$ cat src/rtl/adder_8bit_sequencer.sv
`default_nettype none
// ---------------------------------------------------------------------------
// adder_8bit_sequencer : byte-serial BYTES*8-bit add/sub over a shared 8-bit adder
// Revision: 1.0
// ---------------------------------------------------------------------------
module adder_8bit_sequencer #(
  parameter int BYTES = 4
) (
  input  logic                 clk,
  input  logic                 rst_n,
  input  logic                 start_valid,
  output logic                 start_ready,
  input  logic [8*BYTES-1:0]   op_a,
  input  logic [8*BYTES-1:0]   op_b,
  input  logic                 c_in,
  input  logic                 sub,
  output logic [7:0]           add_a,
  output logic [7:0]           add_b,
  output logic                 add_c_in,
  input  logic [7:0]           add_sum,
  input  logic                 add_c_out,
  output logic                 res_valid,
  input  logic                 res_ready,
  output logic [8*BYTES-1:0]   result,
  output logic                 c_out,
  output logic                 busy
);

  localparam int IDX_W = (BYTES > 1) ? $clog2(BYTES) : 1;
  localparam logic [IDX_W-1:0] LAST_IDX = IDX_W'(BYTES - 1);

  typedef enum logic [1:0] {
    IDLE = 2'd0,
    RUN  = 2'd1,
    DONE = 2'd2
  } state_t;

  state_t                   state_q, state_d;
  logic [BYTES-1:0][7:0]    a_q, a_d;
  logic [BYTES-1:0][7:0]    b_q, b_d;
  logic [BYTES-1:0][7:0]    result_q, result_d;
  logic [IDX_W-1:0]         idx_q, idx_d;
  logic                     carry_q, carry_d;
  logic                     c_out_q, c_out_d;
  logic [7:0]               lane_a, lane_b;

  // Lane select written as a compare loop so any BYTES (not only powers of two) is legal.
  always_comb begin
    lane_a = '0;
    lane_b = '0;
    for (int i = 0; i < BYTES; i++) begin
      if (idx_q == IDX_W'(i)) begin
        lane_a = a_q[i];
        lane_b = b_q[i];
      end
    end
  end

  always_comb begin
    state_d  = state_q;
    a_d      = a_q;
    b_d      = b_q;
    result_d = result_q;
    idx_d    = idx_q;
    carry_d  = carry_q;
    c_out_d  = c_out_q;
    case (state_q)
      IDLE: begin
        if (start_valid) begin
          a_d      = op_a;
          b_d      = sub ? ~op_b : op_b;
          carry_d  = sub | c_in;
          idx_d    = '0;
          result_d = '0;
          state_d  = RUN;
        end
      end
      RUN: begin
        for (int i = 0; i < BYTES; i++) begin
          if (idx_q == IDX_W'(i)) begin
            result_d[i] = add_sum;
          end
        end
        carry_d = add_c_out;
        if (idx_q == LAST_IDX) begin
          idx_d   = '0;
          c_out_d = add_c_out;
          state_d = DONE;
        end else begin
          idx_d = idx_q + IDX_W'(1);
        end
      end
      DONE: begin
        if (res_ready) begin
          state_d = IDLE;
        end
      end
      default: state_d = IDLE;
    endcase
  end

  always_ff @(posedge clk) begin
    if (!rst_n) begin
      state_q  <= IDLE;
      a_q      <= '0;
      b_q      <= '0;
      result_q <= '0;
      idx_q    <= '0;
      carry_q  <= 1'b0;
      c_out_q  <= 1'b0;
    end else begin
      state_q  <= state_d;
      a_q      <= a_d;
      b_q      <= b_d;
      result_q <= result_d;
      idx_q    <= idx_d;
      carry_q  <= carry_d;
      c_out_q  <= c_out_d;
    end
  end

  assign start_ready = (state_q == IDLE);
  assign res_valid   = (state_q == DONE);
  assign busy        = (state_q != IDLE);
  assign add_a       = (state_q == RUN) ? lane_a : 8'h00;
  assign add_b       = (state_q == RUN) ? lane_b : 8'h00;
  assign add_c_in    = (state_q == RUN) ? carry_q : 1'b0;
  assign result      = result_q;
  assign c_out       = c_out_q;

endmodule
`default_nettype wire

$ cat config.mk
export PLATFORM = asap7
export DESIGN_NAME = adder_8bit_sequencer
export DESIGN_NICKNAME = d
export VERILOG_FILES = /design/src/rtl/adder_8bit_sequencer.sv
export SDC_FILE = /design/constraint.sdc
export NUM_CORES = 1
export LEC_CHECK = 0
export BUFFER_PORTS_ARGS = -buffer_cell BUFx2_ASAP7_75t_R
export CAP_MARGIN = 25
export CORE_MARGIN = 2.5
export CORE_UTILIZATION = 45
export CORNER = TC
export CTS_CLUSTER_SIZE = 24
export DETAILED_ROUTE_END_ITERATION = 12
export HOLD_SLACK_MARGIN = 12.0
export PLACE_DENSITY_LB_ADDON = 0.1
export SYNTH_ARGS = -nofsm -noshare
export SYNTH_HDL_FRONTEND = slang
export SYNTH_SLANG_ARGS = --single-unit
$ cat constraint.sdc
# times in ps, capacitances in fF
create_clock -name clk -period 225 [get_ports clk]
set_clock_uncertainty 15 [all_clocks]
set_input_delay 22.5 -clock clk [delete_from_list [all_inputs] [get_ports clk]]
set_output_delay 22.5 -clock clk [all_outputs]
set_load 1 [all_outputs]
# After elaboration in Yosys (flattened, before gate mapping)
# Index checks and enable logic that the tools add are counted.
# op_classes
addsub	1
eq_ne	11
mux	27
bitwise	2
reduce_logical	12
# ops
op	n
$mux 8	14
$mux 32	2
$pmux 32 s2	1
$not 32->32	1
$reduce_and 3->1	5
$mux 2	5
$ne 2x2->1 const B	5
$eq 2x2->1 const B	3
$pmux 2 s3	1
$reduce_and 2->1	3
$eq 2x1->1 const B	2
$logic_not 2->1	2
$pmux 2 s2	1
$reduce_bool 2->1	2
$add 2x1->2 const B	1
$mux 1	2
$ne 2x1->1 const B	1
$pmux 1 s2	1
$or 1x1->1	1
# totals
regBits	102
inputBits	79
output_inout_bits	53
elab_cells	69

# Logic depth before layout (Yosys ltp)
# Gate-level depths: netlist (run 1).
# logic_depth
depth_word	6
mapped_depth	6
mapped_depth_nobuf	4

# Worst setup path before layout (run 1)
# OpenSTA, ideal clock, no wires.
# synth_path
path_type	flip-flop to output port
start	register state_q[0]
end	output add_a[4]
arrival_ps	195.8
required_time_ps	187.5
path_slack_ps	-8.3
stages_incl_launch_ff	6
path_buffers	2
path_cell_list	DFFHQNx1 INVx1 AND2x2 BUFx3 BUFx2 OA21x2
# synth_via
elab_chain_cells	2
# synth_rtl
element	line	source
from (decl)	38	state_t state_q, state_d;
from (signal assigned)	112	state_q <= state_d;
$eq 2x1->1	125	assign add_a = (state_q == RUN) ? lane_a : 8'h00;
$mux 8	125	
to (decl)	17	output logic [7:0] add_a,
# No other way between the ends.

# Worst setup path in the final report (run 1)
# layout_path
start	register idx_q[0]
end	output add_a[1]
# layout_via
elab_chain_cells	6
elab_cells_between_ends	9
classes_between	eq/ne (3); mux (5); reduce/logical (1)
# layout_rtl
element	line	source
from (decl)	42	logic [IDX_W-1:0] idx_q, idx_d;
from (signal assigned)	116	idx_q <= idx_d;
$logic_not 2->1	52	if (idx_q == IDX_W'(i)) begin
$mux 8 (3 in a row)	52	
$mux 8 *	52	
$mux 8 *	125	
# Every way passes the cells marked *; elsewhere a longest branch is shown, timed or not.

==> results of run 1 <==
report_power, final:
part           internal [W]  leakage [nW]  total (W)  switching (W)
registers          0.000577          23.0   0.000611      0.0000341
clock network      0.000196          3.22   0.000381       0.000185
logic              0.000236          86.9   0.000391       0.000155
total               0.00101           113    0.00138       0.000374
area by class of cell:
cell class	instances	area share, %
Clock buffer	14	1.91
Clock inverter	2	0.153
Inverter	72	2.81
Multi-Input combinational cell	357	36.2
Sequential cell	102	26.0
Tap cell	94	2.39
Timing Repair Buffer	396	30.5
registers in the layout, indices dropped and copies added, names as in the netlist:
name,cells
carry_q,1
c_out,1
result,32
state_q,2
a_q,32
idx_q,2
b_q,32
path summary, 6_finish.rpt:
path | endpoint | startpoint | depth (start not counted) | slack (ps)
setup reg to reg | result[28] | state_q[0] | 7 | -50
setup / recovery | add_a[1] | idx_q[0] | 6 | -89
hold reg to reg | result[26] | result[26] | 3 | 61
hold / removal | state_q[0] | rst_n | 4 | 18
cells by family (layout without fill, tap and decap cells):
| logic type | count (synthesis) | in the layout | share of synthesized area [%] |
|---|---|---|---|
| buf+inv | 119 | 484 | 10.1 |
| flops | 102 | 102 | 39.6 |
| xor+xnor | 32 | 32 | 6.83 |
| compound gates | 164 | 164 | 24.3 |
| simple gates | 161 | 161 | 19.1 |
worst register-to-register path, delay by kind of cell (launching register included):
kind                   cells  stage delay [ps]
AO/OA/AOI/OAI              1               24
buffers and inverters      3               64
flip-flops                 1               68
AND/OR/NAND/NOR            3               93
placed cells by master (no fill, tap or decap), types with 26 or more instances in the layout:
| cell type | instances |
|---|---|
| AND3x1 | 43 |
| XOR2x2 | 32 |
| BUFx2 | 315 |
| NAND2x2 | 62 |
| DFFHQNx1 | 99 |
| NAND2x1 | 41 |
| INVx1 | 68 |
| BUFx3 | 33 |
| OA21x2 | 35 |
| BUFx6f | 26 |
| OA211x2 | 98 |
routing by layer:
metal  share of wire (%)  vias to the layer above
M6                     0                        0
M3                    51                      331
M7                     0                        -
M4                   9.5                       90
M2                    35                     3531
M5                   4.2                        0
M1                     -                     2655
through the flow:
step	hold WS, ps	power [W]	std cells	instance area (um2)
6_report	17.8	0.00138	1037	115
3_5_place_dp	39.1	0.000898	795	88.7
5_1_grt	14.2	0.00142	1037	115
2_1_floorplan	20.4	0.000839	578	77.0
3_3_place_gp	40.3	0.000895	795	88.7
4_1_cts	-0.618	0.00136	999	110
timing repair:
| action | in CTS | in global routing |
|---|---|---|
| setup endpoints to repair | 120 | 120 |
| cloned | 11 | 4 |
| hold buffers | 167 | 28 |
| setup buffers | 10 | 8 |
| pin swaps | 9 | 13 |
| gates resized for setup | 95 | 40 |
| endpoints found under the hold margin | 102 | 28 |
==> results.md, run 1 <==
* Clk Tree Root Cell: BUFx4
* Status: complete, but fails checks
* First-pass GRT wire length at 3120 um
* Setup WS post-layout at -89.1 ps
* Worst Path Buf+Inv at 3
* Failing checks: negative setup slack
* Top_reg_cell synth: DFFHQNx1
* GRT M3 Usage at 16.3%
* PortBufs at 131
* Routed vias at 6607
* CP required at 188 ps
* Area growth from synthesis to layout at 52.6%
* Syn Nets at 657
* Total clock sinks at 102
* Startpoint types: flop
* Clk buf depth at 2
* Total GRT Usage at 7.54%
* Ports at 132
* Drt drc at 0
* Synth top area cells: DFFHQNx1 40%, OA211x2 15%, NAND2x1 12%, XOR2x2 6.8%, AND3x1 5.1%
* Clock-pin slew on the worst setup and hold paths at 31 ps
* Critical Path End Type: primary output
* Initial DRT Pass Iterations at 4
* Worst-margin pin slew at 75.6 ps
* M4 wire len at 204 um
* Row count at 47
* Ant diodes at 0
* Worst min-delay path category: in -> reg
* Chip width at 17.9 um
* Final ANT Viol Nets at 0
* Worst path top cell family by delay: buffers and inverters
* FF/Latch Area at 29.8 um2
* Synth cell types at 25
* Die Height at 17.9 um
* Num CTS Buffers at 9
* M2 Use GR at 14.3%
* Leakage power at 113 nW
* PwrDens at 12100 nW/um2
* H-tree depth reported by CTS at 3
* Unrepaired setup endpoints after global routing: yes
* Register area share after synthesis at 39.6%
* Final min period at 314 ps
* Cells after Synth at 578
* Max Slew Vio Count at 0
* Nets at 1017
* Share of Yosys cell area claimed by the top area cell type at 39.6%
* Worst skew pair latency at 67 ps
* Fin util at 70.2%
* Multi-input gate area at 41.5 um2
* Tcrit/Tclk final at 140%
* Initial Util at 46.0%
* Relative slew slack at 76.4%
* WL M2 at 742 um
* CTS tree: built
* GPL Wtd Cong at 0.550
* Vias per cell at 6.37
* Setup WS pre-CTS at -29.7 ps
* Max cap viols at 0
* CP max-delay cell: DFFHQNx2
* Syn avg cell area at 0.130 um2
* Final hold viol count at 0
* Cell taking the most area after synthesis: DFFHQNx1
* WL/cell at 2.06 um
* M3 Wirelength at 1100 um
* Critical Path Max Stage Delay at 65 ps
* Share of cells above drive strength 1 at 70.4%
* Syn. warnings at 1
* Fmax at 3180 MHz
* CP most frequent cell: BUFx6f
* Final setup TNS at -5539 ps
* Fillers at 839
* Busiest metal layer after global routing: M3
* Core ar. at 163 um2
* Ys async rst share at 0%
* DRC marker count from the first detailed-route iteration at 104
* Die ar. at 321 um2
* Post-Route WL at 2140 um
* Register bit count reported by yosys at 102
* Post-detail-place hpwl at 1370 um
* Total gr overflow at 0
* CP arrival at 277 ps
* M4 Use GR at 3.27%
* Crit-path cells: BUFx6f -> BUFx6f -> NAND2x1 -> OA211x2 -> OA21x2 -> BUFx2
* Netlist Area Pre-Place at 75.1 um2
* Synth cell count leaders: 102 x DFFHQNx1, 102 x NAND2x1, 98 x OA211x2
* Vias in the first global route at 6263
* Largest net degree at the start of global routing at 37
* Crit-path max FO at 10
* Kind of critical path: reg -> out
* Peak VDD IR at 4520 uV
* Setup Viol. Count Final at 118
No activity file was read; power rests on OpenSTA's default activity.
==> inputs of run 2 (changes only) <==
--- a/config.mk
+++ b/config.mk
@@ -14,6 +14,8 @@
 export DETAILED_ROUTE_END_ITERATION = 12
 export HOLD_SLACK_MARGIN = 12.0
 export PLACE_DENSITY_LB_ADDON = 0.1
+export SKIP_LAST_GASP = 1
+export SLEW_MARGIN = 20
 export SYNTH_ARGS = -nofsm -noshare
 export SYNTH_HDL_FRONTEND = slang
 export SYNTH_SLANG_ARGS = --single-unit
==> run 2 against run 1 <==
The flow still finishes with violations (negative setup slack). Sequential power hardly changed. Count of clock-buffer cells in the layout stayed put. Highest routed layer unchanged. Worst hold slack worse by 2.5 ps. Critical endpoint unchanged. Final cell count hardly changed. Sequential share of layout area hardly changed.
==> results.md, run 2 (synthesized netlist as in run 1, its figures left out) <==
* R2R depth at 8
* RR Startpoint: idx_q[0]
* Die Height at 17.9 um
* Worst skew pair latency at 67 ps
* Unrepaired setup endpoints after global routing: yes
* CTS tree: built
* Internal at 0.00101 W
* Leakage power at 113 nW
* Fmax at 3180 MHz
* Peak VDD IR at 4500 uV
* Setup WS post-layout at -89.1 ps
* Total GRT Usage at 7.51%
* Worst Path Buf+Inv at 3
* CP required at 188 ps
* Logic pwr share at 28.2%
* Commonest non-fill, non-tap cell in the layout: BUFx2
* Clk network pwr share at 27.6%
* Core ar. at 163 um2
* Largest net degree at the start of global routing at 37
* Total gr overflow at 0
* Max cap viols at 0
* Worst-margin pin slew at 75.8 ps
* Critical hold path startpoint: rst_n
* DRC marker count from the first detailed-route iteration at 97
* Nets at 1018
* Startpoint types: flop
* Failing checks: negative setup slack
* R2r setup slk at -56 ps
* GPL Wtd Cong at 0.550
* Critical Path End Type: primary output
* Area growth from synthesis to layout at 52.4%
* Final ANT Viol Nets at 0
* Fin area at 114 um2
* Clock-pin slew on the worst setup and hold paths at 31 ps
* Final setup TNS at -5657 ps
* Clk Tree Root Cell: BUFx4
* Final min period at 314 ps
* Critical Path Max Stage Delay at 65 ps
* Non-Filler Instances at 1038
* CP arrival at 277 ps
* Chip width at 17.9 um
* Share of cells above drive strength 1 at 70.3%
* Max Slew Vio Count at 0
* Commonest cells after routing, fill and taps aside: 318 x BUFx2, 99 x DFFHQNx1, 98 x OA211x2
* Initial Util at 46.0%
* Post-detail-place hpwl at 1370 um
* Hold depth at 4
* Initial DRT Pass Iterations at 4
* Ports at 132
* PortBufs at 131
* Fin util at 70.2%
* Clk buf depth at 2
* H-tree depth reported by CTS at 3
* Flop pwr share at 44.2%
* Tcrit/Tclk final at 140%
* Final hold viol count at 0
* Num CTS Buffers at 9
* Total clock sinks at 102
* Vias in the first global route at 6245
* Drt drc at 0
* Net Sw Frac at 27.0%
* Worst hold endpoint: state_q[0]
* CP max-delay cell: DFFHQNx2
* Row count at 47
* Status: complete, but fails checks
* Setup Viol. Count Final at 118
* Crit-path max FO at 10
* Worst R2R End: result[14]
* Kind of critical path: reg -> out
* Vias per cell at 6.40
* WL/cell at 2.05 um
* # placed instances at 795
* Setup WS pre-CTS at -29.7 ps
* Worst min-delay path category: in -> reg
* First-pass GRT wire length at 3110 um
* CP most frequent cell: BUFx6f
* Psw at 0.000373 W
* Die ar. at 321 um2
* Routed vias at 6645
* Crit-path cells: BUFx6f -> BUFx6f -> NAND2x1 -> OA211x2 -> OA21x2 -> BUFx2
* Ant diodes at 0
* Post-Route WL at 2130 um
* Worst path top cell family by delay: buffers and inverters
* Relative slew slack at 76.3%
* Placed cell area at 88.7 um2
* PwrDens at 12100 nW/um2
run 2: worst min-delay path, cell delays in order:
cell	delay (ps)
BUFx2	15
BUFx2	20
BUFx3	32
AND3x1	24
run 2: power groups by stage:
| stage | Clock (W) | Combinational [W] | Sequential (W) |
|---|---|---|---|
| 6_report | 0.000381 | 0.000390 | 0.000612 |
| 5_1_grt | 0.000401 | 0.000406 | 0.000613 |
| 4_1_cts | 0.000386 | 0.000364 | 0.000610 |
| 3_5_place_dp | 0 | 0.000268 | 0.000630 |
| 3_3_place_gp | 0 | 0.000266 | 0.000629 |
| 2_1_floorplan | 0 | 0.000213 | 0.000626 |
run 2: worst max-delay path by stage:
stage,cells past startpoint,endpoint,startpoint,slack (ps)
4_1_cts,5,add_b[0],idx_q[0],-88
3_5_place_dp,5,result[29],state_q[0],-30
2_1_floorplan,5,result[3],state_q[0],-7
5_1_grt,6,add_a[1],idx_q[0],-98
6_report,6,add_a[1],idx_q[0],-89
3_3_place_gp,5,result[24],state_q[0],-24
run 2: metrics by stage:
stage / power, W / hold slack [ps]
finish: 0.00138 / 15.3
global route: 0.00142 / 13.1
CTS: 0.00136 / -0.618
detailed placement: 0.000898 / 39.1
global placement: 0.000895 / 40.3
floorplan: 0.000839 / 20.4
run 2: timing repair:
| item | CTS | global route |
|---|---|---|
| resized for setup | 88 | 42 |
| setup endpoints to repair | 120 | 120 |
| hold buffers | 167 | 28 |
| pin swaps | 8 | 21 |
| endpoints found under the hold margin | 102 | 28 |
| gates cloned | 11 | 4 |
| setup buffers | 10 | 9 |
run 2: routing by layer:
metal  routed length (um)  global-route usage [%]
M7                      0                       0
M5                     90                    2.63
M4                    213                    3.27
M3                   1090                    16.1
M6                      0                       0
M2                    739                    14.3
run 2: layout make-up:
| class | instances | area, um2 |
|---|---|---|
| timing repair buffer | 397 | 34.9 |
| clock inverter | 2 | 0.175 |
| clock buffer | 14 | 2.19 |
| tap | 94 | 2.74 |
| multi-input combinational | 357 | 41.5 |
| fill | 843 | 48.7 |
| inverter | 72 | 3.22 |
| sequential | 102 | 29.8 |
